This design was run with a modified .lib file in place of the original IHP SG13G2 PDK's. Gate delays, capacitances and power were changed (see the excerpt below), so these are not the results of the original IHP SG13G2. The PDK's .lef, .gds and wire RC files are unchanged.

File: config.mk
export PLATFORM = ihp-sg13g2
export DESIGN_NAME = retire_commit_flat
export DESIGN_NICKNAME = d
export VERILOG_FILES = /design/src/rtl/rename_pkg.sv /design/src/rtl/retire_commit_if.sv /design/src/rtl/rat_walker.sv /design/src/rtl/retire_commit.sv /design/src/flat_wrapper.sv
export SDC_FILE = /design/constraint.sdc
export NUM_CORES = 1
export LEC_CHECK = 0
export ABC_AREA = 0
export BUFFER_PORTS_ARGS = -buffer_cell sg13g2_buf_2
export CORE_UTILIZATION = 45
export CTS_CLUSTER_SIZE = 6
export DETAILED_ROUTE_END_ITERATION = 10
export HOLD_SLACK_MARGIN = 0.03
export LIB_FILES = /design/modified/sg13g2_stdcell_typ_1p20V_25C.lib
export PLACE_DENSITY = 0.71
export SKIP_LAST_GASP = 1
export SYNTH_ARGS = -nofsm -noshare
export SYNTH_HDL_FRONTEND = slang
export SYNTH_SLANG_ARGS = --single-unit
File: constraint.sdc
create_clock -name clk -period 3.94 [get_ports clk]
set_input_delay 0.788 -clock clk [delete_from_list [all_inputs] [get_ports clk]]
set_output_delay 0.788 -clock clk [all_outputs]
set_load 0.005 [all_outputs]
File: src/rtl/rename_pkg.sv
// Types shared by the rename and retire stages of the 2-wide core.
package rename_pkg;

    localparam int NUM_ARCH_REGS = 32;
    localparam int AREG_W        = 5;
    localparam int PREG_W        = 6;

    typedef logic [PREG_W-1:0] preg_t;
    typedef logic [AREG_W-1:0] areg_t;

    // One ROB head slot as seen by retirement.
    typedef struct packed {
        logic  valid;
        logic  done;
        logic  exception;
        areg_t rd;
        preg_t p_rd;
        preg_t p_old_rd;
    } rob_head_t;

    typedef enum logic [1:0] {
        RUN  = 2'd0,
        WALK = 2'd1,
        DONE = 2'd2
    } retire_state_e;

endpackage

File: src/rtl/retire_commit_if.sv
// Bundle between the ROB head / rename side and the retirement stage.
interface retire_commit_if
    import rename_pkg::*;
#(
    parameter int NUM_PHYSICAL_REGISTERS = 64,
    parameter int RECOVER_LANES          = 4
);
    rob_head_t                         head0;
    rob_head_t                         head1;
    logic [1:0]                        commit_count;
    logic [NUM_PHYSICAL_REGISTERS-1:0] free_mask;
    preg_t                             arch_rat [NUM_ARCH_REGS];
    logic                              flush;
    logic                              recover_rat_we;
    areg_t                             recover_rat_idx;
    preg_t                             recover_rat_data [RECOVER_LANES];
    logic                              recover_done;
    logic [NUM_PHYSICAL_REGISTERS-1:0] recover_free_pool;

    // ROB / rename side: presents the head entries, consumes retirement results.
    modport master (
        output head0, head1,
        input  commit_count, free_mask, arch_rat, flush, recover_rat_we,
               recover_rat_idx, recover_rat_data, recover_done, recover_free_pool
    );

    // Retirement stage side.
    modport slave (
        input  head0, head1,
        output commit_count, free_mask, arch_rat, flush, recover_rat_we,
               recover_rat_idx, recover_rat_data, recover_done, recover_free_pool
    );
endinterface

File: src/rtl/rat_walker.sv
// Streams the architectural RAT into the speculative RAT a group at a time
// and rebuilds the free pool from every mapping it emitted.
module rat_walker
    import rename_pkg::*;
#(
    parameter int NUM_PHYSICAL_REGISTERS = 64,
    parameter int RECOVER_LANES          = 4
) (
    input  logic                              clk,
    input  logic                              rst_n,
    input  logic                              start,
    input  preg_t                             arch_rat [NUM_ARCH_REGS],
    output logic                              we,
    output areg_t                             idx,
    output preg_t                             data [RECOVER_LANES],
    output logic                              last,
    output logic [NUM_PHYSICAL_REGISTERS-1:0] free_pool
);
    localparam int NP      = NUM_PHYSICAL_REGISTERS;
    localparam int NGROUPS = NUM_ARCH_REGS / RECOVER_LANES;
    localparam int K_W     = (NGROUPS > 1) ? $clog2(NGROUPS) : 1;
    // Reset pool: every register above the 32 initial identity mappings is free.
    localparam logic [NP-1:0] POOL_RST = {{(NP-32){1'b1}}, 32'b0};

    logic           active_q;
    logic [K_W-1:0] k_q;
    logic [NP-1:0]  used_q;
    logic [NP-1:0]  pool_q;
    logic [NP-1:0]  group_mask;

    assign we        = active_q;
    assign idx       = areg_t'(int'(k_q) * RECOVER_LANES);
    assign last      = active_q && (k_q == K_W'(NGROUPS - 1));
    assign free_pool = pool_q;

    // One restore lane per generated slot; the RAT is frozen during the walk.
    for (genvar gi = 0; gi < RECOVER_LANES; gi++) begin : g_lane
        assign data[gi] = arch_rat[areg_t'(int'(k_q) * RECOVER_LANES + gi)];
    end

    // Physical registers named by the group currently being emitted.
    always_comb begin
        group_mask = '0;
        for (int j = 0; j < RECOVER_LANES; j++) begin
            group_mask = group_mask | (NP'(1) << data[j]);
        end
    end

    // Group counter, used-mask accumulation and free-pool capture on the last group.
    always_ff @(posedge clk or negedge rst_n) begin
        if (!rst_n) begin
            active_q <= 1'b0;
            k_q      <= '0;
            used_q   <= '0;
            pool_q   <= POOL_RST;
        end else if (start) begin
            active_q <= 1'b1;
            k_q      <= '0;
            used_q   <= '0;
        end else if (active_q) begin
            used_q <= used_q | group_mask;
            k_q    <= k_q + K_W'(1);
            if (last) begin
                active_q <= 1'b0;
                k_q      <= '0;
                // p0 is hard-wired to x0 and never enters the pool.
                pool_q   <= ~(used_q | group_mask) & ~NP'(1);
            end
        end
    end

endmodule

File: src/rtl/retire_commit.sv
// In-order 2-wide retirement: updates the architectural RAT, frees superseded
// physical registers, and on a head exception flushes and restores rename state.
module retire_commit
    import rename_pkg::*;
#(
    parameter int NUM_PHYSICAL_REGISTERS = 64,
    parameter int RECOVER_LANES          = 4
) (
    input  logic            clk,
    input  logic            rst_n,
    retire_commit_if.slave  bus
);
    localparam int NP = NUM_PHYSICAL_REGISTERS;

    retire_state_e state_q, state_d;
    preg_t         arch_rat_q [NUM_ARCH_REGS];
    preg_t         arch_rat_d [NUM_ARCH_REGS];
    logic [NP-1:0] free_mask_q, free_mask_d;
    logic          flush_q;
    logic          c0, c1, exc0, walk_start, walk_last;

    assign bus.arch_rat     = arch_rat_q;
    assign bus.free_mask    = free_mask_q;
    assign bus.flush        = flush_q;
    assign bus.recover_done = (state_q == DONE);

    rat_walker #(
        .NUM_PHYSICAL_REGISTERS(NUM_PHYSICAL_REGISTERS),
        .RECOVER_LANES         (RECOVER_LANES)
    ) u_walker (
        .clk      (clk),
        .rst_n    (rst_n),
        .start    (walk_start),
        .arch_rat (arch_rat_q),
        .we       (bus.recover_rat_we),
        .idx      (bus.recover_rat_idx),
        .data     (bus.recover_rat_data),
        .last     (walk_last),
        .free_pool(bus.recover_free_pool)
    );

    // Commit decision and next state; ROB inputs only matter in RUN.
    always_comb begin
        state_d          = state_q;
        c0               = 1'b0;
        c1               = 1'b0;
        exc0             = 1'b0;
        walk_start       = 1'b0;
        bus.commit_count = 2'd0;
        case (state_q)
            RUN: begin
                c0   = bus.head0.valid & bus.head0.done & ~bus.head0.exception;
                c1   = c0 & bus.head1.valid & bus.head1.done & ~bus.head1.exception;
                exc0 = bus.head0.valid & bus.head0.done & bus.head0.exception;
                bus.commit_count = {1'b0, c0} + {1'b0, c1};
                if (exc0) begin
                    state_d    = WALK;
                    walk_start = 1'b1;
                end
            end
            WALK: begin
                if (walk_last) state_d = DONE;
            end
            DONE: begin
                state_d = RUN;
            end
            default: begin
                state_d = RUN;
            end
        endcase
    end

    // Architectural RAT and freed-register updates; slot1 applied last so it wins on equal rd.
    always_comb begin
        arch_rat_d  = arch_rat_q;
        free_mask_d = '0;
        if (c0 && (bus.head0.rd != '0)) begin
            arch_rat_d[bus.head0.rd] = bus.head0.p_rd;
            free_mask_d = free_mask_d | (NP'(1) << bus.head0.p_old_rd);
        end
        if (c1 && (bus.head1.rd != '0)) begin
            arch_rat_d[bus.head1.rd] = bus.head1.p_rd;
            free_mask_d = free_mask_d | (NP'(1) << bus.head1.p_old_rd);
        end
        free_mask_d[0] = 1'b0;
    end

    // State, RAT, free pulse and flush pulse registers.
    always_ff @(posedge clk or negedge rst_n) begin
        if (!rst_n) begin
            state_q     <= RUN;
            free_mask_q <= '0;
            flush_q     <= 1'b0;
            for (int i = 0; i < NUM_ARCH_REGS; i++) begin
                arch_rat_q[i] <= preg_t'(i);
            end
        end else begin
            state_q     <= state_d;
            free_mask_q <= free_mask_d;
            flush_q     <= walk_start;
            arch_rat_q  <= arch_rat_d;
        end
    end

endmodule

File: src/flat_wrapper.sv
// flat-port wrapper written by rule: the top's interface ports become plain ports
module retire_commit_flat import rename_pkg::*;
#(
    parameter int NUM_PHYSICAL_REGISTERS = 64,
    parameter int RECOVER_LANES          = 4
)
  (clk, rst_n, bus_head0, bus_head1, bus_commit_count, bus_free_mask, bus_arch_rat, bus_flush, bus_recover_rat_we, bus_recover_rat_idx, bus_recover_rat_data, bus_recover_done, bus_recover_free_pool);
  retire_commit_if #(.NUM_PHYSICAL_REGISTERS(NUM_PHYSICAL_REGISTERS), .RECOVER_LANES(RECOVER_LANES)) bus_i ();
  input  logic clk;
  input  logic rst_n;
  input wire logic [$bits(bus_i.head0)-1:0] bus_head0;
  input wire logic [$bits(bus_i.head1)-1:0] bus_head1;
  output wire logic [$bits(bus_i.commit_count)-1:0] bus_commit_count;
  output wire logic [$bits(bus_i.free_mask)-1:0] bus_free_mask;
  output wire logic [$bits(bus_i.arch_rat)-1:0] bus_arch_rat;
  output wire logic [$bits(bus_i.flush)-1:0] bus_flush;
  output wire logic [$bits(bus_i.recover_rat_we)-1:0] bus_recover_rat_we;
  output wire logic [$bits(bus_i.recover_rat_idx)-1:0] bus_recover_rat_idx;
  output wire logic [$bits(bus_i.recover_rat_data)-1:0] bus_recover_rat_data;
  output wire logic [$bits(bus_i.recover_done)-1:0] bus_recover_done;
  output wire logic [$bits(bus_i.recover_free_pool)-1:0] bus_recover_free_pool;
  assign bus_i.head0 = bus_head0;
  assign bus_i.head1 = bus_head1;
  assign bus_commit_count = bus_i.commit_count;
  assign bus_free_mask = bus_i.free_mask;
  assign bus_arch_rat = {>>{bus_i.arch_rat}};
  assign bus_flush = bus_i.flush;
  assign bus_recover_rat_we = bus_i.recover_rat_we;
  assign bus_recover_rat_idx = bus_i.recover_rat_idx;
  assign bus_recover_rat_data = {>>{bus_i.recover_rat_data}};
  assign bus_recover_done = bus_i.recover_done;
  assign bus_recover_free_pool = bus_i.recover_free_pool;
  retire_commit #(.NUM_PHYSICAL_REGISTERS(NUM_PHYSICAL_REGISTERS), .RECOVER_LANES(RECOVER_LANES)) u_core (.clk(clk), .rst_n(rst_n), .bus(bus_i));
endmodule
File: ihp-sg13g2_excerpts/config.mk
# Some lines of ihp-sg13g2/config.mk
# The design's config.mk overrides what is set with ?=.
export DONT_USE_CELLS += \
sg13g2_lgcp_1 \
sg13g2_sighold \
sg13g2_slgcp_1 \
sg13g2_dfrbp_2
export MIN_ROUTING_LAYER    ?= Metal2
export MAX_ROUTING_LAYER    ?= Metal5
File: ihp-sg13g2_excerpts/tech.lef
# Some lines of ihp-sg13g2/lef/sg13g2_tech.lef
LAYER Metal1
  TYPE ROUTING ;
  DIRECTION HORIZONTAL ;
  PITCH 0.42 ;
  WIDTH 0.16 ;
END Metal1
LAYER Metal2
  TYPE ROUTING ;
  DIRECTION VERTICAL ;
  PITCH 0.48 ;
  WIDTH 0.20 ;
END Metal2
LAYER Metal3
  TYPE ROUTING ;
  DIRECTION HORIZONTAL ;
  PITCH 0.42 ;
  WIDTH 0.20 ;
END Metal3
LAYER Metal4
  TYPE ROUTING ;
  DIRECTION VERTICAL ;
  PITCH 0.48 ;
  WIDTH 0.20 ;
END Metal4
LAYER Metal5
  TYPE ROUTING ;
  DIRECTION HORIZONTAL ;
  PITCH 0.42 ;
  WIDTH 0.20 ;
END Metal5
# Some lines of ihp-sg13g2/lef/sg13g2_stdcell.lef
SITE CoreSite
  CLASS CORE ;
  SIZE 0.48 BY 3.78 ;
END CoreSite
File: ihp-sg13g2_excerpts/setRC.tcl
# Some lines of ihp-sg13g2/setRC.tcl
# kohm/um and pF/um, for estimates until the routed wires are extracted.
set_layer_rc -layer Metal2 -resistance 2.53519E-03 -capacitance 1.69121E-04
set_layer_rc -layer Metal3 -resistance 1.54329E-03 -capacitance 1.82832E-04
set_layer_rc -layer Metal4 -resistance 6.31424E-04 -capacitance 1.66454E-04
set_layer_rc -layer Metal5 -resistance 6.84051E-04 -capacitance 8.57431E-05
set_wire_rc -signal -resistance 2.07259E-03 -capacitance 1.73072E-04
set_wire_rc -clock -resistance 2.48603E-03 -capacitance 1.44812E-04
File: ihp-sg13g2_excerpts/modified/cells.lib
/* Modified .lib (not the original IHP SG13G2 values) */
/* An excerpt, not the whole library; the values are the modified ones that the flow read. Cells:
   for some kinds of gate, the type with the most instances after synthesis of run 1. Some cells of
   the worst setup path after layout of run 1 are included. Delay tables are given for some arcs of
   that path, cut to the rows and columns near its slews and loads. Of an arc's conditions, only
   those that set its delay on the path are kept. The other tables are samples, cut to their first
   index points. Everything else is left out. */
/* /design/modified/sg13g2_stdcell_typ_1p20V_25C.lib (modified) */
library (sg13g2_stdcell_typ_1p20V_25C) {
  delay_model : table_lookup;
  capacitive_load_unit (1,pf);
  leakage_power_unit : "1pW";
  time_unit : "1ns";
  voltage_unit : "1V";
  nom_voltage : 1.2;
  power_lut_template (POWER_7x7ds1) {
    variable_1 : input_transition_time;
    variable_2 : total_output_net_capacitance;
  }
  lu_table_template (TIMING_DELAY_7x7ds1) {
    variable_1 : input_net_transition;
    variable_2 : total_output_net_capacitance;
  }
  power_lut_template (passive_POWER_7x1ds1) {
    variable_1 : input_transition_time;
  }
  cell (sg13g2_a21oi_1) {
    area : 9.072;
    cell_leakage_power : 171.716;
    pin (Y) {
      direction : "output";
      function : "!((A1*A2)+B1)";
      timing () {
        related_pin : "B1";
        timing_sense : negative_unate;
        timing_type : combinational;
        when : "(A1 * !A2)";
        cell_rise (TIMING_DELAY_7x7ds1) {
          index_1 ("0.0186, 0.0966");
          index_2 ("0.001, 0.0234, 0.039");
          values ( \
            "0.0526596, 0.21168, 0.319467", \
            "0.0850543, 0.253612, 0.361695" \
          );
        }
      }
    }
    pin (A1) {
      direction : "input";
      capacitance : 0.00250155;
      rise_capacitance : 0.00247831;
      fall_capacitance : 0.00252479;
    }
    pin (A2) {
      direction : "input";
      capacitance : 0.00253108;
      rise_capacitance : 0.00256953;
      fall_capacitance : 0.00249262;
    }
    pin (B1) {
      direction : "input";
      capacitance : 0.00238898;
      rise_capacitance : 0.0024475;
      fall_capacitance : 0.00233047;
    }
  }
  cell (sg13g2_and2_1) {
    area : 9.072;
    cell_leakage_power : 335.768;
    pin (X) {
      direction : "output";
      function : "(A*B)";
      timing () {
        related_pin : "B";
        timing_sense : positive_unate;
        timing_type : combinational;
        cell_fall (TIMING_DELAY_7x7ds1) {
          index_1 ("0.0966, 0.174");
          index_2 ("0.001, 0.0234");
          values ( \
            "0.0720508, 0.114713", \
            "0.0894379, 0.133097" \
          );
        }
      }
    }
    pin (A) {
      direction : "input";
      capacitance : 0.00221203;
      rise_capacitance : 0.0022136;
      fall_capacitance : 0.00221044;
    }
    pin (B) {
      direction : "input";
      capacitance : 0.00220642;
      rise_capacitance : 0.00225286;
      fall_capacitance : 0.00215998;
    }
  }
  cell (sg13g2_buf_1) {
    area : 7.2576;
    cell_leakage_power : 174.301;
    pin (X) {
      direction : "output";
      function : "A";
      timing () {
        related_pin : "A";
        timing_sense : positive_unate;
        timing_type : combinational;
        cell_rise (TIMING_DELAY_7x7ds1) {
          index_1 ("0.0186, 0.0966, 0.174, 0.3294");
          index_2 ("0.0234, 0.039, 0.0648");
          values ( \
            "0.115315, 0.158891, 0.230819", \
            "0.149228, 0.192875, 0.26469", \
            "0.170779, 0.214343, 0.286279", \
            "0.202704, 0.246186, 0.317797" \
          );
        }
      }
    }
    pin (A) {
      direction : "input";
      capacitance : 0.00226339;
      rise_capacitance : 0.00229273;
      fall_capacitance : 0.00223405;
    }
  }
  cell (sg13g2_buf_2) {
    area : 9.072;
    pin (X) {
      direction : "output";
      function : "A";
      timing () {
        related_pin : "A";
        timing_sense : positive_unate;
        timing_type : combinational;
        cell_rise (TIMING_DELAY_7x7ds1) {
          index_1 ("0.174, 0.3294");
          index_2 ("0.001, 0.0468");
          values ( \
            "0.117733, 0.190429", \
            "0.152792, 0.229717" \
          );
        }
      }
    }
    pin (A) {
      direction : "input";
      capacitance : 0.00261926;
      rise_capacitance : 0.002663;
      fall_capacitance : 0.00257552;
    }
  }
  cell (sg13g2_dfrbpq_1) {
    area : 48.9888;
    cell_leakage_power : 597.304;
    pin (Q) {
      direction : "output";
      function : "IQ";
      timing () {
        related_pin : "CLK";
        timing_sense : non_unate;
        timing_type : rising_edge;
        cell_rise (TIMING_DELAY_7x7ds1) {
          index_1 ("0.0186, 0.0966");
          index_2 ("0.0234, 0.039, 0.0648");
          values ( \
            "0.270298, 0.323144, 0.410825", \
            "0.316836, 0.369823, 0.457068" \
          );
        }
      }
    }
    pin (CLK) {
      direction : "input";
      capacitance : 0.0026035;
      rise_capacitance : 0.00279119;
      fall_capacitance : 0.00238453;
      internal_power () {
        rise_power (passive_POWER_7x1ds1) {
          index_1 ("0.0186, 0.0966");
          values ( \
            "0.0110468, 0.0106605" \
          );
        }
      }
    }
    pin (D) {
      direction : "input";
      capacitance : 0.00133444;
      rise_capacitance : 0.00132496;
      fall_capacitance : 0.00134394;
    }
    pin (RESET_B) {
      direction : "input";
      capacitance : 0.00478146;
      rise_capacitance : 0.00479079;
      fall_capacitance : 0.00477368;
    }
    ff (IQ,IQN) {
      clear : "RESET_B'";
      clocked_on : "CLK";
      next_state : "D";
    }
  }
  cell (sg13g2_inv_1) {
    area : 5.4432;
    cell_leakage_power : 90.7246;
    pin (Y) {
      direction : "output";
      function : "!(A)";
      timing () {
        related_pin : "A";
        timing_sense : negative_unate;
        timing_type : combinational;
        cell_rise (TIMING_DELAY_7x7ds1) {
          index_1 ("0.0186, 0.0966, 0.174");
          index_2 ("0.001, 0.0234, 0.039");
          values ( \
            "0.0187139, 0.0772562, 0.116605", \
            "0.0362484, 0.115915, 0.156831", \
            "0.045008, 0.146537, 0.192226" \
          );
        }
      }
    }
    pin (A) {
      direction : "input";
      capacitance : 0.00326889;
      rise_capacitance : 0.00332789;
      fall_capacitance : 0.00320991;
    }
  }
  cell (sg13g2_mux2_1) {
    area : 18.144;
    cell_leakage_power : 317.777;
    pin (X) {
      direction : "output";
      function : "(!S*A0)+(S*A1)";
      internal_power () {
        related_pin : "S";
        rise_power (POWER_7x7ds1) {
          index_1 ("0.0186, 0.0966");
          index_2 ("0.001, 0.0234, 0.039");
          values ( \
            "0.00535529, 0.00557985, 0.00559607", \
            "0.0053014, 0.00551457, 0.00554903" \
          );
        }
      }
    }
    pin (A0) {
      direction : "input";
      capacitance : 0.00264152;
      rise_capacitance : 0.00268186;
      fall_capacitance : 0.00260118;
    }
    pin (A1) {
      direction : "input";
      capacitance : 0.00274038;
      rise_capacitance : 0.00278056;
      fall_capacitance : 0.0027002;
    }
    pin (S) {
      direction : "input";
      capacitance : 0.00479779;
      rise_capacitance : 0.00484176;
      fall_capacitance : 0.00475383;
    }
  }
  cell (sg13g2_mux4_1) {
    area : 38.1024;
    pin (X) {
      direction : "output";
      function : "(A0*(!S0*!S1))+(A1*(S0*!S1))+(A2*(!S0*S1))+(A3*(S0*S1))";
      timing () {
        related_pin : "S0";
        timing_sense : negative_unate;
        timing_type : combinational;
        when : "(A2 * !A3 * S1)";
        cell_fall (TIMING_DELAY_7x7ds1) {
          index_1 ("0.0966, 0.174, 0.3294");
          index_2 ("0.001, 0.0234, 0.039");
          values ( \
            "0.290691, 0.390886, 0.440901", \
            "0.322009, 0.422096, 0.471567", \
            "0.368092, 0.467941, 0.517211" \
          );
        }
      }
    }
    pin (A0) {
      direction : "input";
      capacitance : 0.00264328;
      rise_capacitance : 0.00268459;
      fall_capacitance : 0.00260197;
    }
    pin (A1) {
      direction : "input";
      capacitance : 0.00262175;
      rise_capacitance : 0.00266052;
      fall_capacitance : 0.00258299;
    }
    pin (A2) {
      direction : "input";
      capacitance : 0.002642;
      rise_capacitance : 0.00268166;
      fall_capacitance : 0.00260233;
    }
    pin (A3) {
      direction : "input";
      capacitance : 0.00270067;
      rise_capacitance : 0.00273922;
      fall_capacitance : 0.00266211;
    }
    pin (S0) {
      direction : "input";
      capacitance : 0.00783634;
      rise_capacitance : 0.00933913;
      fall_capacitance : 0.00633355;
    }
    pin (S1) {
      direction : "input";
      capacitance : 0.00476715;
      rise_capacitance : 0.00481964;
      fall_capacitance : 0.00471466;
    }
  }
  cell (sg13g2_nand2_1) {
    area : 7.2576;
    cell_leakage_power : 101.557;
    pin (Y) {
      direction : "output";
      function : "!(A*B)";
      timing () {
        related_pin : "A";
        timing_sense : negative_unate;
        timing_type : combinational;
        cell_rise (TIMING_DELAY_7x7ds1) {
          index_1 ("0.0186, 0.0966, 0.174");
          index_2 ("0.001, 0.0234");
          values ( \
            "0.0229452, 0.0877289", \
            "0.0441427, 0.130808", \
            "0.0547211, 0.164941" \
          );
        }
      }
    }
    pin (A) {
      direction : "input";
      capacitance : 0.00277049;
      rise_capacitance : 0.00281053;
      fall_capacitance : 0.00273045;
    }
    pin (B) {
      direction : "input";
      capacitance : 0.002859;
      rise_capacitance : 0.00297219;
      fall_capacitance : 0.00274579;
    }
  }
  cell (sg13g2_nor4_1) {
    area : 10.8864;
    cell_leakage_power : 156.626;
    pin (Y) {
      direction : "output";
      function : "!(A+B+C+D)";
      timing () {
        related_pin : "A";
        timing_sense : negative_unate;
        timing_type : combinational;
        cell_rise (TIMING_DELAY_7x7ds1) {
          index_1 ("0.0186, 0.0966, 0.174");
          index_2 ("0.001, 0.0234, 0.039");
          values ( \
            "0.092696, 0.306082, 0.452776", \
            "0.112929, 0.326938, 0.474004", \
            "0.12641, 0.342386, 0.489742" \
          );
        }
      }
      internal_power () {
        related_pin : "D";
        rise_power (POWER_7x7ds1) {
          index_1 ("0.0186, 0.0966");
          index_2 ("0.001, 0.0234, 0.039");
          values ( \
            "0.00394869, 0.00428496, 0.00427213", \
            "0.0037635, 0.00403158, 0.00406518" \
          );
        }
      }
    }
    pin (A) {
      direction : "input";
      capacitance : 0.00337503;
      rise_capacitance : 0.00333621;
      fall_capacitance : 0.00341383;
    }
    pin (B) {
      direction : "input";
      capacitance : 0.00339339;
      rise_capacitance : 0.00338307;
      fall_capacitance : 0.0034037;
    }
    pin (C) {
      direction : "input";
      capacitance : 0.00335873;
      rise_capacitance : 0.00337437;
      fall_capacitance : 0.00334308;
    }
    pin (D) {
      direction : "input";
      capacitance : 0.00320083;
      rise_capacitance : 0.00330464;
      fall_capacitance : 0.00309702;
    }
  }
  cell (sg13g2_o21ai_1) {
    area : 9.072;
    cell_leakage_power : 246.948;
    pin (Y) {
      direction : "output";
      function : "!((A1+A2)*B1)";
      timing () {
        related_pin : "A1";
        timing_sense : negative_unate;
        timing_type : combinational;
        cell_rise (TIMING_DELAY_7x7ds1) {
          index_1 ("0.0186, 0.0966");
          index_2 ("0.001, 0.0234, 0.039");
          values ( \
            "0.0588205, 0.196792, 0.291266", \
            "0.0839065, 0.225308, 0.320031" \
          );
        }
      }
    }
    pin (A1) {
      direction : "input";
      capacitance : 0.0028321;
      rise_capacitance : 0.00290991;
      fall_capacitance : 0.00275429;
    }
    pin (A2) {
      direction : "input";
      capacitance : 0.0028061;
      rise_capacitance : 0.00296313;
      fall_capacitance : 0.00264907;
    }
    pin (B1) {
      direction : "input";
      capacitance : 0.00269609;
      rise_capacitance : 0.00277168;
      fall_capacitance : 0.0026205;
    }
  }
  cell (sg13g2_or2_1) {
    area : 9.072;
    cell_leakage_power : 189.577;
    pin (X) {
      direction : "output";
      function : "(A+B)";
      timing () {
        related_pin : "A";
        timing_sense : positive_unate;
        timing_type : combinational;
        cell_rise (TIMING_DELAY_7x7ds1) {
          index_1 ("0.0186, 0.0966, 0.174");
          index_2 ("0.001, 0.0234, 0.039");
          values ( \
            "0.0535484, 0.116224, 0.157485", \
            "0.0888539, 0.152027, 0.193338", \
            "0.111622, 0.175621, 0.216894" \
          );
        }
      }
    }
    pin (A) {
      direction : "input";
      capacitance : 0.00281437;
      rise_capacitance : 0.0028036;
      fall_capacitance : 0.00282514;
    }
    pin (B) {
      direction : "input";
      capacitance : 0.00261872;
      rise_capacitance : 0.00267781;
      fall_capacitance : 0.00255961;
    }
  }
  cell (sg13g2_tielo) {
    area : 7.2576;
    cell_leakage_power : 74.6239;
    pin (L_LO) {
      direction : "output";
      function : "0";
    }
  }
  cell (sg13g2_xnor2_1) {
    area : 14.5152;
    cell_leakage_power : 446.016;
    pin (Y) {
      direction : "output";
      function : "!(A^B)";
      timing () {
        related_pin : "A";
        timing_sense : non_unate;
        timing_type : combinational;
        cell_rise (TIMING_DELAY_7x7ds1) {
          index_1 ("0.0186, 0.0966");
          index_2 ("0.001, 0.0234");
          values ( \
            "0.0609236, 0.208785", \
            "0.0917703, 0.244813" \
          );
        }
      }
    }
    pin (A) {
      direction : "input";
      capacitance : 0.00719589;
      rise_capacitance : 0.00723837;
      fall_capacitance : 0.00715341;
    }
    pin (B) {
      direction : "input";
      capacitance : 0.00651304;
      rise_capacitance : 0.0065403;
      fall_capacitance : 0.00648577;
    }
  }
}
The following results are with the modified .lib, not the original.
Use of the excerpt's cells after synthesis of run 1.
Cells by type: dfrbpq_1 (number 382, total area 18713.7 µm²); mux2_1 (number 263, total area 4771.9 µm²); nand2_1 (number 252, total area 1828.9 µm²); nor4_1 (number 245, total area 2667.2 µm²); o21ai_1 (number 208, total area 1887.0 µm²); inv_1 (number 144, total area 783.8 µm²); buf_1 (number 143, total area 1037.8 µm²); buf_2 (number 82, total area 743.9 µm²); and2_1 (number 79, total area 716.7 µm²); a21oi_1 (number 49, total area 444.5 µm²); mux4_1 (number 38, total area 1447.9 µm²); or2_1 (number 10, total area 90.7 µm²); xnor2_1 (number 3, total area 43.5 µm²); tielo (number 1, total area 7.3 µm²); other types (27) (number 609, total area 7397.0 µm²); total (number 2508, total area 42581.9 µm²).

Worst setup path after layout of run 1, arc by arc. Extracted parasitics: loads include the wires, and delays are computed at the effective capacitance, not at the whole load.

Path kind: reg2out. Launch clock arrival: 0.3219 ns.

Arc by arc: dfrbpq_1 (arc CLK->Q, transitions rise->rise, input wire delay 0.0000 ns, input transition 0.0220 ns, fanout 7, output load 0.0560 pF, arc delay 0.3815 ns); buf_1 (arc A->X, transitions rise->rise, input wire delay 0.0003 ns, input transition 0.2822 ns, fanout 8, output load 0.0366 pF, arc delay 0.2294 ns); buf_1 (arc A->X, transitions rise->rise, input wire delay 0.0005 ns, input transition 0.1553 ns, fanout 8, output load 0.0349 pF, arc delay 0.1972 ns); buf_1 (arc A->X, transitions rise->rise, input wire delay 0.0007 ns, input transition 0.1480 ns, fanout 4, output load 0.0334 pF, arc delay 0.1914 ns); mux4_1 (arc S0->X, transitions rise->fall, input wire delay 0.0003 ns, input transition 0.1422 ns, fanout 5, output load 0.0324 pF, arc delay 0.4374 ns); and2_1 (arc B->X, transitions fall->fall, input wire delay 0.0011 ns, input transition 0.1545 ns, fanout 1, output load 0.0026 pF, arc delay 0.0882 ns); a21oi_1 (arc B1->Y, transitions fall->rise, input wire delay 0.0000 ns, input transition 0.0194 ns, fanout 1, output load 0.0228 pF, arc delay 0.2072 ns); buf_2 (arc A->X, transitions rise->rise, input wire delay 0.0010 ns, input transition 0.2639 ns, fanout 1, output load 0.0129 pF, arc delay 0.1576 ns).

Data arrival time: 2.2159 ns. Required time: 3.1520 ns. Path slack: 0.9361 ns.

The following results are with the modified .lib, not the original.
==> impl_metrics.tcl, run 1 <==
set metrics [dict create \
    metal4_length_mm 9.47 \
    powerDensity_mw_per_mm2 297 \
    violations "fanout limit" \
    place_area_mm2 0.0440 \
    gp_congestion 0.607 \
    cts_buffer_depth 3 \
    htreeDepth 4 \
    cts_resized 0 \
    antenna_left 0 \
    setup_ws_ns 0.936 \
    leakage_nw 4240 \
    drc 0 \
    wl_metal3_mm 54.0 \
    internal_power_mw 9.81 \
    clock_latency_ns 0.33 \
    final_area_mm2 0.0477 \
    yosysWarnings 1 \
    status "complete, but fails checks" \
    relSlewSlack_pct 75.0 \
    synthCells 2508 \
    startpoint_type "register" \
    p_clk_share_pct 25.7 \
    setup-violations-final 0 \
    area_growth_pct 12.0 \
    grtUsageTotal_pct 12.9 \
    dr_total_vias 21300 \
    dr.pass1.iters 5 \
    p_switching_mw 4.37 \
    fin_crit_ns 3.00 \
    synth_seq_cells 382 \
    multi_input_area_mm2 0.0184 \
    rows 81 \
    ys_types 41 \
    avgSynthCellArea_um2 17.0 \
    drive_gt1_share_pct 18.6 \
    grt_pass1_wl_mm 170 \
    post-route-period-util_pct 76.2 \
    ctsHoldBuffers 0 \
    fillers 5282 \
    diodes 0 \
    rsz0062_at_grt "no" \
    drtIter0Drc 1861 \
    slowest_delay_ns 0.44 \
    place_ws_ns 1.11 \
    fanout_violations 1 \
    hold_violations 0 \
    fmax_ghz 0.333 \
    die_h_um 343 \
    routed_wl_mm 119 \
    tapCellCount 0 \
    vias_per_cell 7.21 \
    finClkSkew_ns 0.0165 \
    root_buffer "buf_16" \
    grt_overflow 0 \
    cts_tree "done" \
    ios 396 \
    core_mm2 0.0941 \
    pwr-share-comb_pct 28.4 \
    timing.critical_path.mode_cell "buf_1" \
    cp_slowest_cell "mux4_1" \
    final_common_cell "buf_2" \
    fin_setup_tns_ns 0 \
    path_buf_inv 4 \
    initial_utilization_pct 45.3 \
    wire_per_inst_um 40.3 \
    hpwl_mm 94.8 \
    clk_pin_slew_worst_paths_ns 0.02 \
    cp_top_family "buffers and inverters" \
    maxCapViolCount 0 \
    seq_power_share_pct 45.9 \
    dieArea_mm2 0.117 \
    cp-end-kind "primary output" \
    holdWs_ns 0.336 \
    numPortBuffers 385 \
    path_class "reg -> out" \
    cts.sinks 382 \
    first_global_vias 20500 \
    vdd_drop_max_uv 6080 \
    tightest_slew_ns 0.628 \
    min_path_type "reg -> reg" \
    cts_setup_buffers 0 \
    post-route-util_pct 50.7 \
    wl_metal2_mm 54.7 \
    regArea_mm2 0.0187 \
    layout_common_cells "392 x buf_2, 382 x dfrbpq_1, 327 x buf_1" \
    maxSlewViolCount 0 \
    finalNetCount 2997 \
    worstPathArrival_ns 2.22 \
    synth_area_mm2 0.0426 \
    seq_area_frac_synth_pct 43.9 \
    fp.dieW_um 343 \
    antenna_found_initial 0 \
    grt_max_degree 17 \
    worstPathMaxFanout 8 \
    p_sw_share_pct 30.8 \
    required_ns 3.15 \
    crit_chain "buf_1 -> buf_1 -> buf_1 -> mux4_1 -> and2_1 -> a21oi_1 -> buf_2" \
    cts_buffers 81 \
]
cells in the mapped netlist:
| cell type | number | share of area [%] |
|---|---|---|
| nor4_2 | 11 | 0.56 |
| nor3_2 | 13 | 0.50 |
| nor2_2 | 8 | 0.20 |
| and4_1 | 4 | 0.14 |
| inv_4 | 5 | 0.13 |
| xnor2_1 | 3 | 0.10 |
| inv_2 | 3 | 0.051 |
| o21ai_1 | 208 | 4.4 |
| a221oi_1 | 5 | 0.17 |
| nor2b_2 | 3 | 0.089 |
| inv_1 | 144 | 1.8 |
| nor3_1 | 68 | 1.4 |
| nor4_1 | 245 | 6.3 |
| or2_1 | 10 | 0.21 |
| buf_16 | 11 | 1.2 |
| nand2_1 | 252 | 4.3 |
| buf_2 | 82 | 1.7 |
| nand2_2 | 4 | 0.10 |
| nand2b_1 | 21 | 0.45 |
| nand4_1 | 13 | 0.33 |
| buf_8 | 46 | 2.5 |
| nor2_1 | 141 | 2.4 |
| nor2b_1 | 36 | 0.77 |
| or4_1 | 3 | 0.10 |
| buf_1 | 143 | 2.4 |
| buf_4 | 83 | 2.8 |
| a21o_2 | 1 | 0.034 |
| nand3b_1 | 16 | 0.48 |
| a21o_1 | 2 | 0.060 |
| tielo | 1 | 0.017 |
| a21oi_1 | 49 | 1.0 |
| a21oi_2 | 22 | 0.75 |
| nand3_1 | 71 | 1.5 |
| dfrbpq_1 | 382 | 44 |
| mux2_1 | 263 | 11 |
| and3_1 | 6 | 0.18 |
| a22oi_1 | 8 | 0.20 |
| nand2b_2 | 3 | 0.10 |
| and2_1 | 79 | 1.7 |
| mux4_1 | 38 | 3.4 |
| or3_1 | 2 | 0.060 |
stage by stage:
step,power [mW],cells
after CTS,14.1,2954
final,14.2,2954
after detailed placement,10.5,2872
after floorplan,9.46,2517
after global routing,14.7,2954
after global placement,10.4,2872
layer usage:
metal | part of all wire, % | global-route usage, % | vias up
Metal2 | 46 | 29.8 | 10100
Metal1 | - | - | 9827
Metal4 | 8.0 | 1.26 | 83
Metal5 | 0.67 | 0.167 | -
Metal3 | 45 | 21.1 | 1338
power by group through the flow:
stage	sequential, mW	combinational [mW]	clock, mW
4_1_cts	6.50	3.97	3.66
5_1_grt	6.55	4.37	3.81
6_report	6.51	4.04	3.65
3_5_place_dp	6.54	3.95	0
2_1_floorplan	6.39	3.07	0
3_3_place_gp	6.53	3.85	0
final cells by class:
class,instances,share of cell area [%]
Timing Repair Buffer,720,12.5
Sequential cell,382,39.2
Multi-Input combinational cell,1608,38.6
Clock inverter,1,0.0152
Inverter,152,1.80
Clock buffer,81,7.70
Tie cell,10,0.152
worst register-to-register path, stage by stage, from the launching register on:
cell and delay, ns:
dfrbpq_1 0.22, buf_1 0.17, buf_2 0.22, buf_2 0.25
mux4_1 0.35, mux2_1 0.31, nand2b_2 0.24, buf_1 0.21
buf_1 0.17, nor4_1 0.18, or4_1 0.13, a21oi_2 0.05
mux2_1 0.17
path summary, 6_finish.rpt:
kind,start,end,cells past startpoint,slack [ns]
min in group asynchronous,rst_n,u_core.bus.free_mask[31],2,0.97
worst min register to register,u_core.u_walker.used_q[53],u_core.u_walker.used_q[53],2,0.34
worst min-delay path,u_core.u_walker.used_q[53],u_core.u_walker.used_q[53],2,0.34
worst max-delay path,u_core.u_walker.k_q[0],bus_recover_rat_data[22],7,0.94
max in group asynchronous,rst_n,u_core.u_walker.free_pool[44],6,2.06
worst max register to register,u_core.u_walker.k_q[2],u_core.u_walker.free_pool[14],12,1.11
cell families (layout without fill, tap and decap cells):
| logic type | Yosys count | in the layout | share of synthesized area (%) |
|---|---|---|---|
| xor+xnor | 3 | 3 | 0.102 |
| buf+inv | 517 | 954 | 12.8 |
| simple gates | 1009 | 1009 | 21.9 |
| other cells | 1 | 10 | 0.0170 |
| flops | 382 | 382 | 43.9 |
| mux | 301 | 301 | 14.6 |
| compound gates | 295 | 295 | 6.69 |
state kept, by name, indices dropped and copies added, names as in the netlist:
register                   cells
u_core.bus.flush               1
u_core.u_walker.we             1
u_core.u_walker.free_pool     63
u_core.u_walker.used_q        63
u_core.u_walker.k_q            3
u_core.bus.free_mask          63
u_core.state_q                 2
u_core.bus.arch_rat          186
Power figures use the tool's default switching activity.
==> run 2: changes to the inputs <==
==> constraint.sdc (replaced) <==
create_clock -name clk -period 2.97 [get_ports clk]
set_input_delay 0.594 -clock clk [delete_from_list [all_inputs] [get_ports clk]]
set_output_delay 0.594 -clock clk [all_outputs]
set_load 0.005 [all_outputs]
The following results are with the modified .lib, not the original.
==> run 2 against run 1 <==
The run still ends with fanout limit unresolved. Clock skew is 0.00051 ns higher. Non-clock buffer count is 30 higher. Largest power group unchanged. Combinational power is 34% higher. Global-route usage is 0.070 points lower. Via count is 0.69% lower. Clock-buffer cell count stayed put. Power is 33% higher. Worst setup slack worse by 0.71 ns. Sequential share of layout area is 0.21 points lower. Sequential power is 33% higher. Routed wire length is 0.38% lower.
==> impl_metrics.tcl, run 2 (synthesis gave the netlist of run 1 again) <==
set metrics [dict create \
    grtUsageTotal_pct 12.8 \
    leakage_nw 4230 \
    drive_gt1_share_pct 18.7 \
    wire_per_inst_um 39.7 \
    antenna_left 0 \
    rows 81 \
    ios 396 \
    finalNetCount 3027 \
    drc 0 \
    violations "fanout limit" \
    seq_power_share_pct 45.8 \
    pwr-share-comb_pct 28.6 \
    p_switching_mw 5.79 \
    dr.pass1.iters 5 \
    cts_buffer_depth 3 \
    rsz0062_at_grt "no" \
    required_ns 2.38 \
    vias_per_cell 7.09 \
    layout_common_cells "400 x buf_2, 382 x dfrbpq_1, 348 x buf_1" \
    drtIter0Drc 1745 \
    hold_violations 0 \
    internal_power_mw 13.0 \
    root_buffer "buf_16" \
    final_common_cell "buf_2" \
    gr-max-usage-layer "Metal2" \
    antenna_found_initial 0 \
    path_class "reg -> out" \
    initial_utilization_pct 45.3 \
    post-route-period-util_pct 92.4 \
    htreeDepth 4 \
    die_h_um 343 \
    ctsHoldBuffers 0 \
    instances_no_fill 2984 \
    dp.cells 2902 \
    grt_use_metal4_pct 1.26 \
    fanout_violations 1 \
    p_sw_share_pct 30.7 \
    p_clk_share_pct 25.5 \
    grt_overflow 0 \
    finClkSkew_ns 0.0170 \
    routed_wl_mm 119 \
    cts_resized 0 \
    dieArea_mm2 0.117 \
    grt_use_metal3_pct 20.7 \
    vdd_drop_max_uv 4510 \
    largest_register_ffs 186 \
    hpwl_mm 94.6 \
    cts.sinks 382 \
    gp_congestion 0.615 \
    cts_setup_buffers 0 \
    cts_buffers 81 \
    maxSlewViolCount 0 \
    fin_setup_tns_ns 0 \
    grt_pass1_wl_mm 170 \
    tightest_slew_ns 0.887 \
    dr_total_vias 21200 \
    diodes 0 \
    startpoint_type "register" \
    powerDensity_mw_per_mm2 393 \
    min_path_type "reg -> reg" \
    relSlewSlack_pct 64.6 \
    cts_tree "done" \
    fp.dieW_um 343 \
    worstPathArrival_ns 2.15 \
    clk_pin_slew_worst_paths_ns 0.02 \
    setup-violations-final 0 \
    grt_max_degree 17 \
    cp-end-kind "primary output" \
    fin_crit_ns 2.75 \
    core_mm2 0.0941 \
    maxCapViolCount 0 \
    fmax_ghz 0.364 \
    status "complete, but fails checks" \
    worstPathMaxFanout 7 \
    tapCellCount 0 \
    first_global_vias 20500 \
    grtUsagemetal2_pct 30.1 \
    area_growth_pct 12.6 \
    clock_latency_ns 0.33 \
    numPortBuffers 385 \
]
==> run 2: per-layer routing <==
layer | vias up | wire length, um
Metal5 | - | 268
Metal4 | 41 | 9580
Metal3 | 1244 | 53500
Metal2 | 9982 | 55200
Metal1 | 9885 | -
==> run 2: layout make-up <==
class / count / area (um2)
fill: 5246 / 46100
tie: 10 / 72.6
inverter: 152 / 860
timing repair buffer: 750 / 6200
clock inverter: 1 / 7.26
clock buffer: 81 / 3670
multi-input combinational: 1608 / 18400
sequential: 382 / 18700
==> run 2: final timing paths <==
check	to	cells past startpoint	from	slack, ns
max	bus_recover_rat_data[19]	6	u_core.u_walker.k_q[0]	0.22
min	u_core.u_walker.used_q[56]	2	u_core.u_walker.used_q[56]	0.33
max reg2reg	u_core.u_walker.free_pool[2]	10	u_core.u_walker.k_q[0]	0.31
min reg2reg	u_core.u_walker.used_q[56]	2	u_core.u_walker.used_q[56]	0.33
max in group asynchronous	u_core.u_walker.used_q[41]	5	rst_n	1.48
min in group asynchronous	u_core.bus.free_mask[14]	2	rst_n	0.73
==> run 2: critical path: stages, from the launching register on <==
cell	delay, ns
dfrbpq_1	0.35
buf_2	0.23
buf_1	0.15
o21ai_1	0.08
a221oi_1	0.74
buf_1	0.20
buf_2	0.08
==> run 2: power groups by stage <==
| stage | registers (mW) | clock network, mW | logic, mW |
|---|---|---|---|
| floorplan | 8.48 | 0 | 4.07 |
| global placement | 8.67 | 0 | 5.17 |
| detailed placement | 8.68 | 0 | 5.29 |
| CTS | 8.64 | 4.81 | 5.32 |
| global route | 8.71 | 5.02 | 5.86 |
| finish | 8.64 | 4.81 | 5.40 |
==> run 2: metrics by stage <==
stage | total power [mW] | cell area, um2 | hold slack (ns) | setup WS, ns | util (%)
6_report | 18.8 | 48000 | 0.335 | 0.224 | 51.0
5_1_grt | 19.6 | 48000 | 0.356 | 0.0881 | 51.0
4_1_cts | 18.8 | 48000 | 0.335 | 0.204 | 51.0
3_5_place_dp | 14.0 | 44300 | 0.326 | 0.353 | 47.1
3_3_place_gp | 13.8 | 44300 | 0.326 | 0.448 | 47.1
2_1_floorplan | 12.6 | 42600 | 0.312 | 1.24 | -
==> run 3: changes to the inputs <==
--- a/config.mk
+++ b/config.mk
@@ -8,11 +8,13 @@
 export ABC_AREA = 0
 export BUFFER_PORTS_ARGS = -buffer_cell sg13g2_buf_2
 export CORE_UTILIZATION = 45
+export CTS_CLUSTER_DIAMETER = 30
 export CTS_CLUSTER_SIZE = 6
 export DETAILED_ROUTE_END_ITERATION = 10
 export HOLD_SLACK_MARGIN = 0.03
 export LIB_FILES = /design/modified/sg13g2_stdcell_typ_1p20V_25C.lib
 export PLACE_DENSITY = 0.71
+export REMOVE_ABC_BUFFERS = 1
 export SKIP_LAST_GASP = 1
 export SYNTH_ARGS = -nofsm -noshare
 export SYNTH_HDL_FRONTEND = slang
The following results are with the modified .lib, not the original.
==> run 3 against run 2 <==
The run still ends with fanout limit unresolved. Clock power grew 64%. Via count grew 3.1%. Sequential power is essentially flat. Core utilization grew 3.3 points. Design area grew 6.6%. Clock skew shrank 0.0061 ns. Clock-buffer cell count grew 90. Critical path depth grew 2. Largest cell class unchanged. Largest power group unchanged.
==> impl_metrics.tcl, run 3 (synthesis gave the netlist of run 1 again) <==
set metrics [dict create \
    power_mw 21.9 \
    fanout_violations 1 \
    vdd_drop_max_uv 10800 \
    cts_setup_buffers 0 \
    startpoint "u_core.u_walker.k_q[0]" \
    wl_metal2_mm 55.6 \
    rsz0062_at_grt "no" \
    worstPathMaxFanout 8 \
    core_mm2 0.0941 \
    powerDensity_mw_per_mm2 429 \
    dr_total_vias 21800 \
    tightest_slew_ns 0.534 \
    first_global_vias 20800 \
    root_buffer "buf_16" \
    dieArea_mm2 0.117 \
    antenna_found_initial 0 \
    wl_metal3_mm 54.2 \
    required_ns 2.38 \
    violations "fanout limit" \
    finalNetCount 3061 \
    min_path_type "reg -> reg" \
    dr.pass1.iters 6 \
    cts_buffers 118 \
    rr_startpoint "u_core.u_walker.k_q[1]" \
    fin_crit_ns 2.76 \
    grt_overflow 0 \
    reg2reg_depth 11 \
    tapCellCount 0 \
    clk_pin_slew_worst_paths_ns 0.02 \
    startpoint_type "register" \
    diodes 0 \
    leakage_nw 4130 \
    clock_latency_ns 0.35 \
    rrSetupSlack_ns 0.43 \
    worstHoldStart "u_core.u_walker.used_q[46]" \
    routed_wl_mm 120 \
    relSlewSlack_pct 78.7 \
    largest_register_ffs 186 \
    worstPathArrival_ns 2.17 \
    multi_input_area_mm2 0.0184 \
    ios 396 \
    endpoint "bus_recover_rat_data[3]" \
    wire_per_inst_um 38.8 \
    fmax_ghz 0.362 \
    maxSlewViolCount 0 \
    instances_no_fill 3104 \
    ctsHoldBuffers 0 \
    dp.cells 2899 \
    hold_violations 0 \
    regArea_mm2 0.0187 \
    hpwl_mm 95.3 \
    grtUsageTotal_pct 13.0 \
    timing.critical_path.mode_cell "buf_2" \
    metal4_length_mm 9.85 \
    gp_congestion 0.619 \
    grt_max_degree 17 \
    cp-end-kind "primary output" \
    htreeDepth 4 \
    finClkSkew_ns 0.0109 \
    holdWs_ns 0.340 \
    initial_utilization_pct 45.3 \
    drtIter0Drc 1945 \
    r2r_end "u_core.u_walker.free_pool[20]" \
    status "complete, but fails checks" \
    setup-violations-final 0 \
    numPortBuffers 385 \
    drive_gt1_share_pct 22.2 \
    cts.sinks 382 \
    cts_buffer_depth 3 \
    final_common_cell "buf_2" \
    fp.dieW_um 343 \
    die_h_um 343 \
    cts_tree "done" \
    vias_per_cell 7.03 \
    cp_slowest_cell "mux4_1" \
    slowest_delay_ns 0.35 \
    layout_common_cells "428 x buf_2, 382 x dfrbpq_1, 337 x buf_1" \
    cts_resized 0 \
    path_class "reg -> out" \
    crit_chain "buf_2 -> buf_2 -> mux4_1 -> and2_1 -> a21oi_2 -> inv_2 -> buf_1 -> buf_2" \
    post-route-period-util_pct 92.9 \
    antenna_left 0 \
    area_growth_pct 20.0 \
    maxCapViolCount 0 \
    rows 81 \
    grt_pass1_wl_mm 173 \
    fillers 4959 \
    drc 0 \
]
==> run 3: layout make-up <==
cell class | instances | area share [%]
sequential | 382 | 36.6
multi-input combinational | 1608 | 36.1
clock buffer | 171 | 12.8
timing repair buffer | 747 | 12.1
inverter | 152 | 1.68
clock inverter | 34 | 0.582
tie | 10 | 0.142
==> run 3: worst min path at each step <==
stage / endpoint / cells after the start / slack, ns
2_1_floorplan: u_core.u_walker.used_q[14] / 2 / 0.31
3_3_place_gp: u_core.u_walker.used_q[57] / 2 / 0.33
3_5_place_dp: u_core.u_walker.free_pool[48] / 2 / 0.33
4_1_cts: u_core.u_walker.used_q[46] / 2 / 0.34
5_1_grt: u_core.u_walker.used_q[46] / 2 / 0.35
6_report: u_core.u_walker.used_q[46] / 2 / 0.34
==> run 3: per-layer routing <==
| layer | track usage, % | part of all wire [%] | up-vias |
|---|---|---|---|
| Metal2 | 30.5 | 46 | 10400 |
| Metal1 | - | - | 10000 |
| Metal4 | 1.29 | 8.2 | 61 |
| Metal3 | 21.0 | 45 | 1326 |
| Metal5 | 0.0672 | 0.60 | - |
==> run 3: metrics by stage <==
stage	utilization [%]	setup TNS (ns)	area (um2)	worst slack, ns
final	54.3	0	51100	0.210
after global routing	54.3	0	51100	0.0206
after CTS	54.3	0	51100	0.165
after detailed placement	47.1	0	44300	0.525
after global placement	47.1	0	44300	0.552
after floorplan	-	-139.95	38100	-1.92
==> run 3: worst max-delay path: cells and delay by family (launching register included) <==
| family | cells | cell delay, ns |
|---|---|---|
| buffers and inverters | 5 | 0.88 |
| DFF | 1 | 0.24 |
| and+or+nand+nor | 1 | 0.08 |
| AOI/OAI and AO/OA | 1 | 0.28 |
| muxes | 1 | 0.35 |
==> run 3: report_power, final <==
part	switching, mW	internal (mW)
clock	2.42	5.46
combinational	3.59	1.80
sequential	0.467	8.18
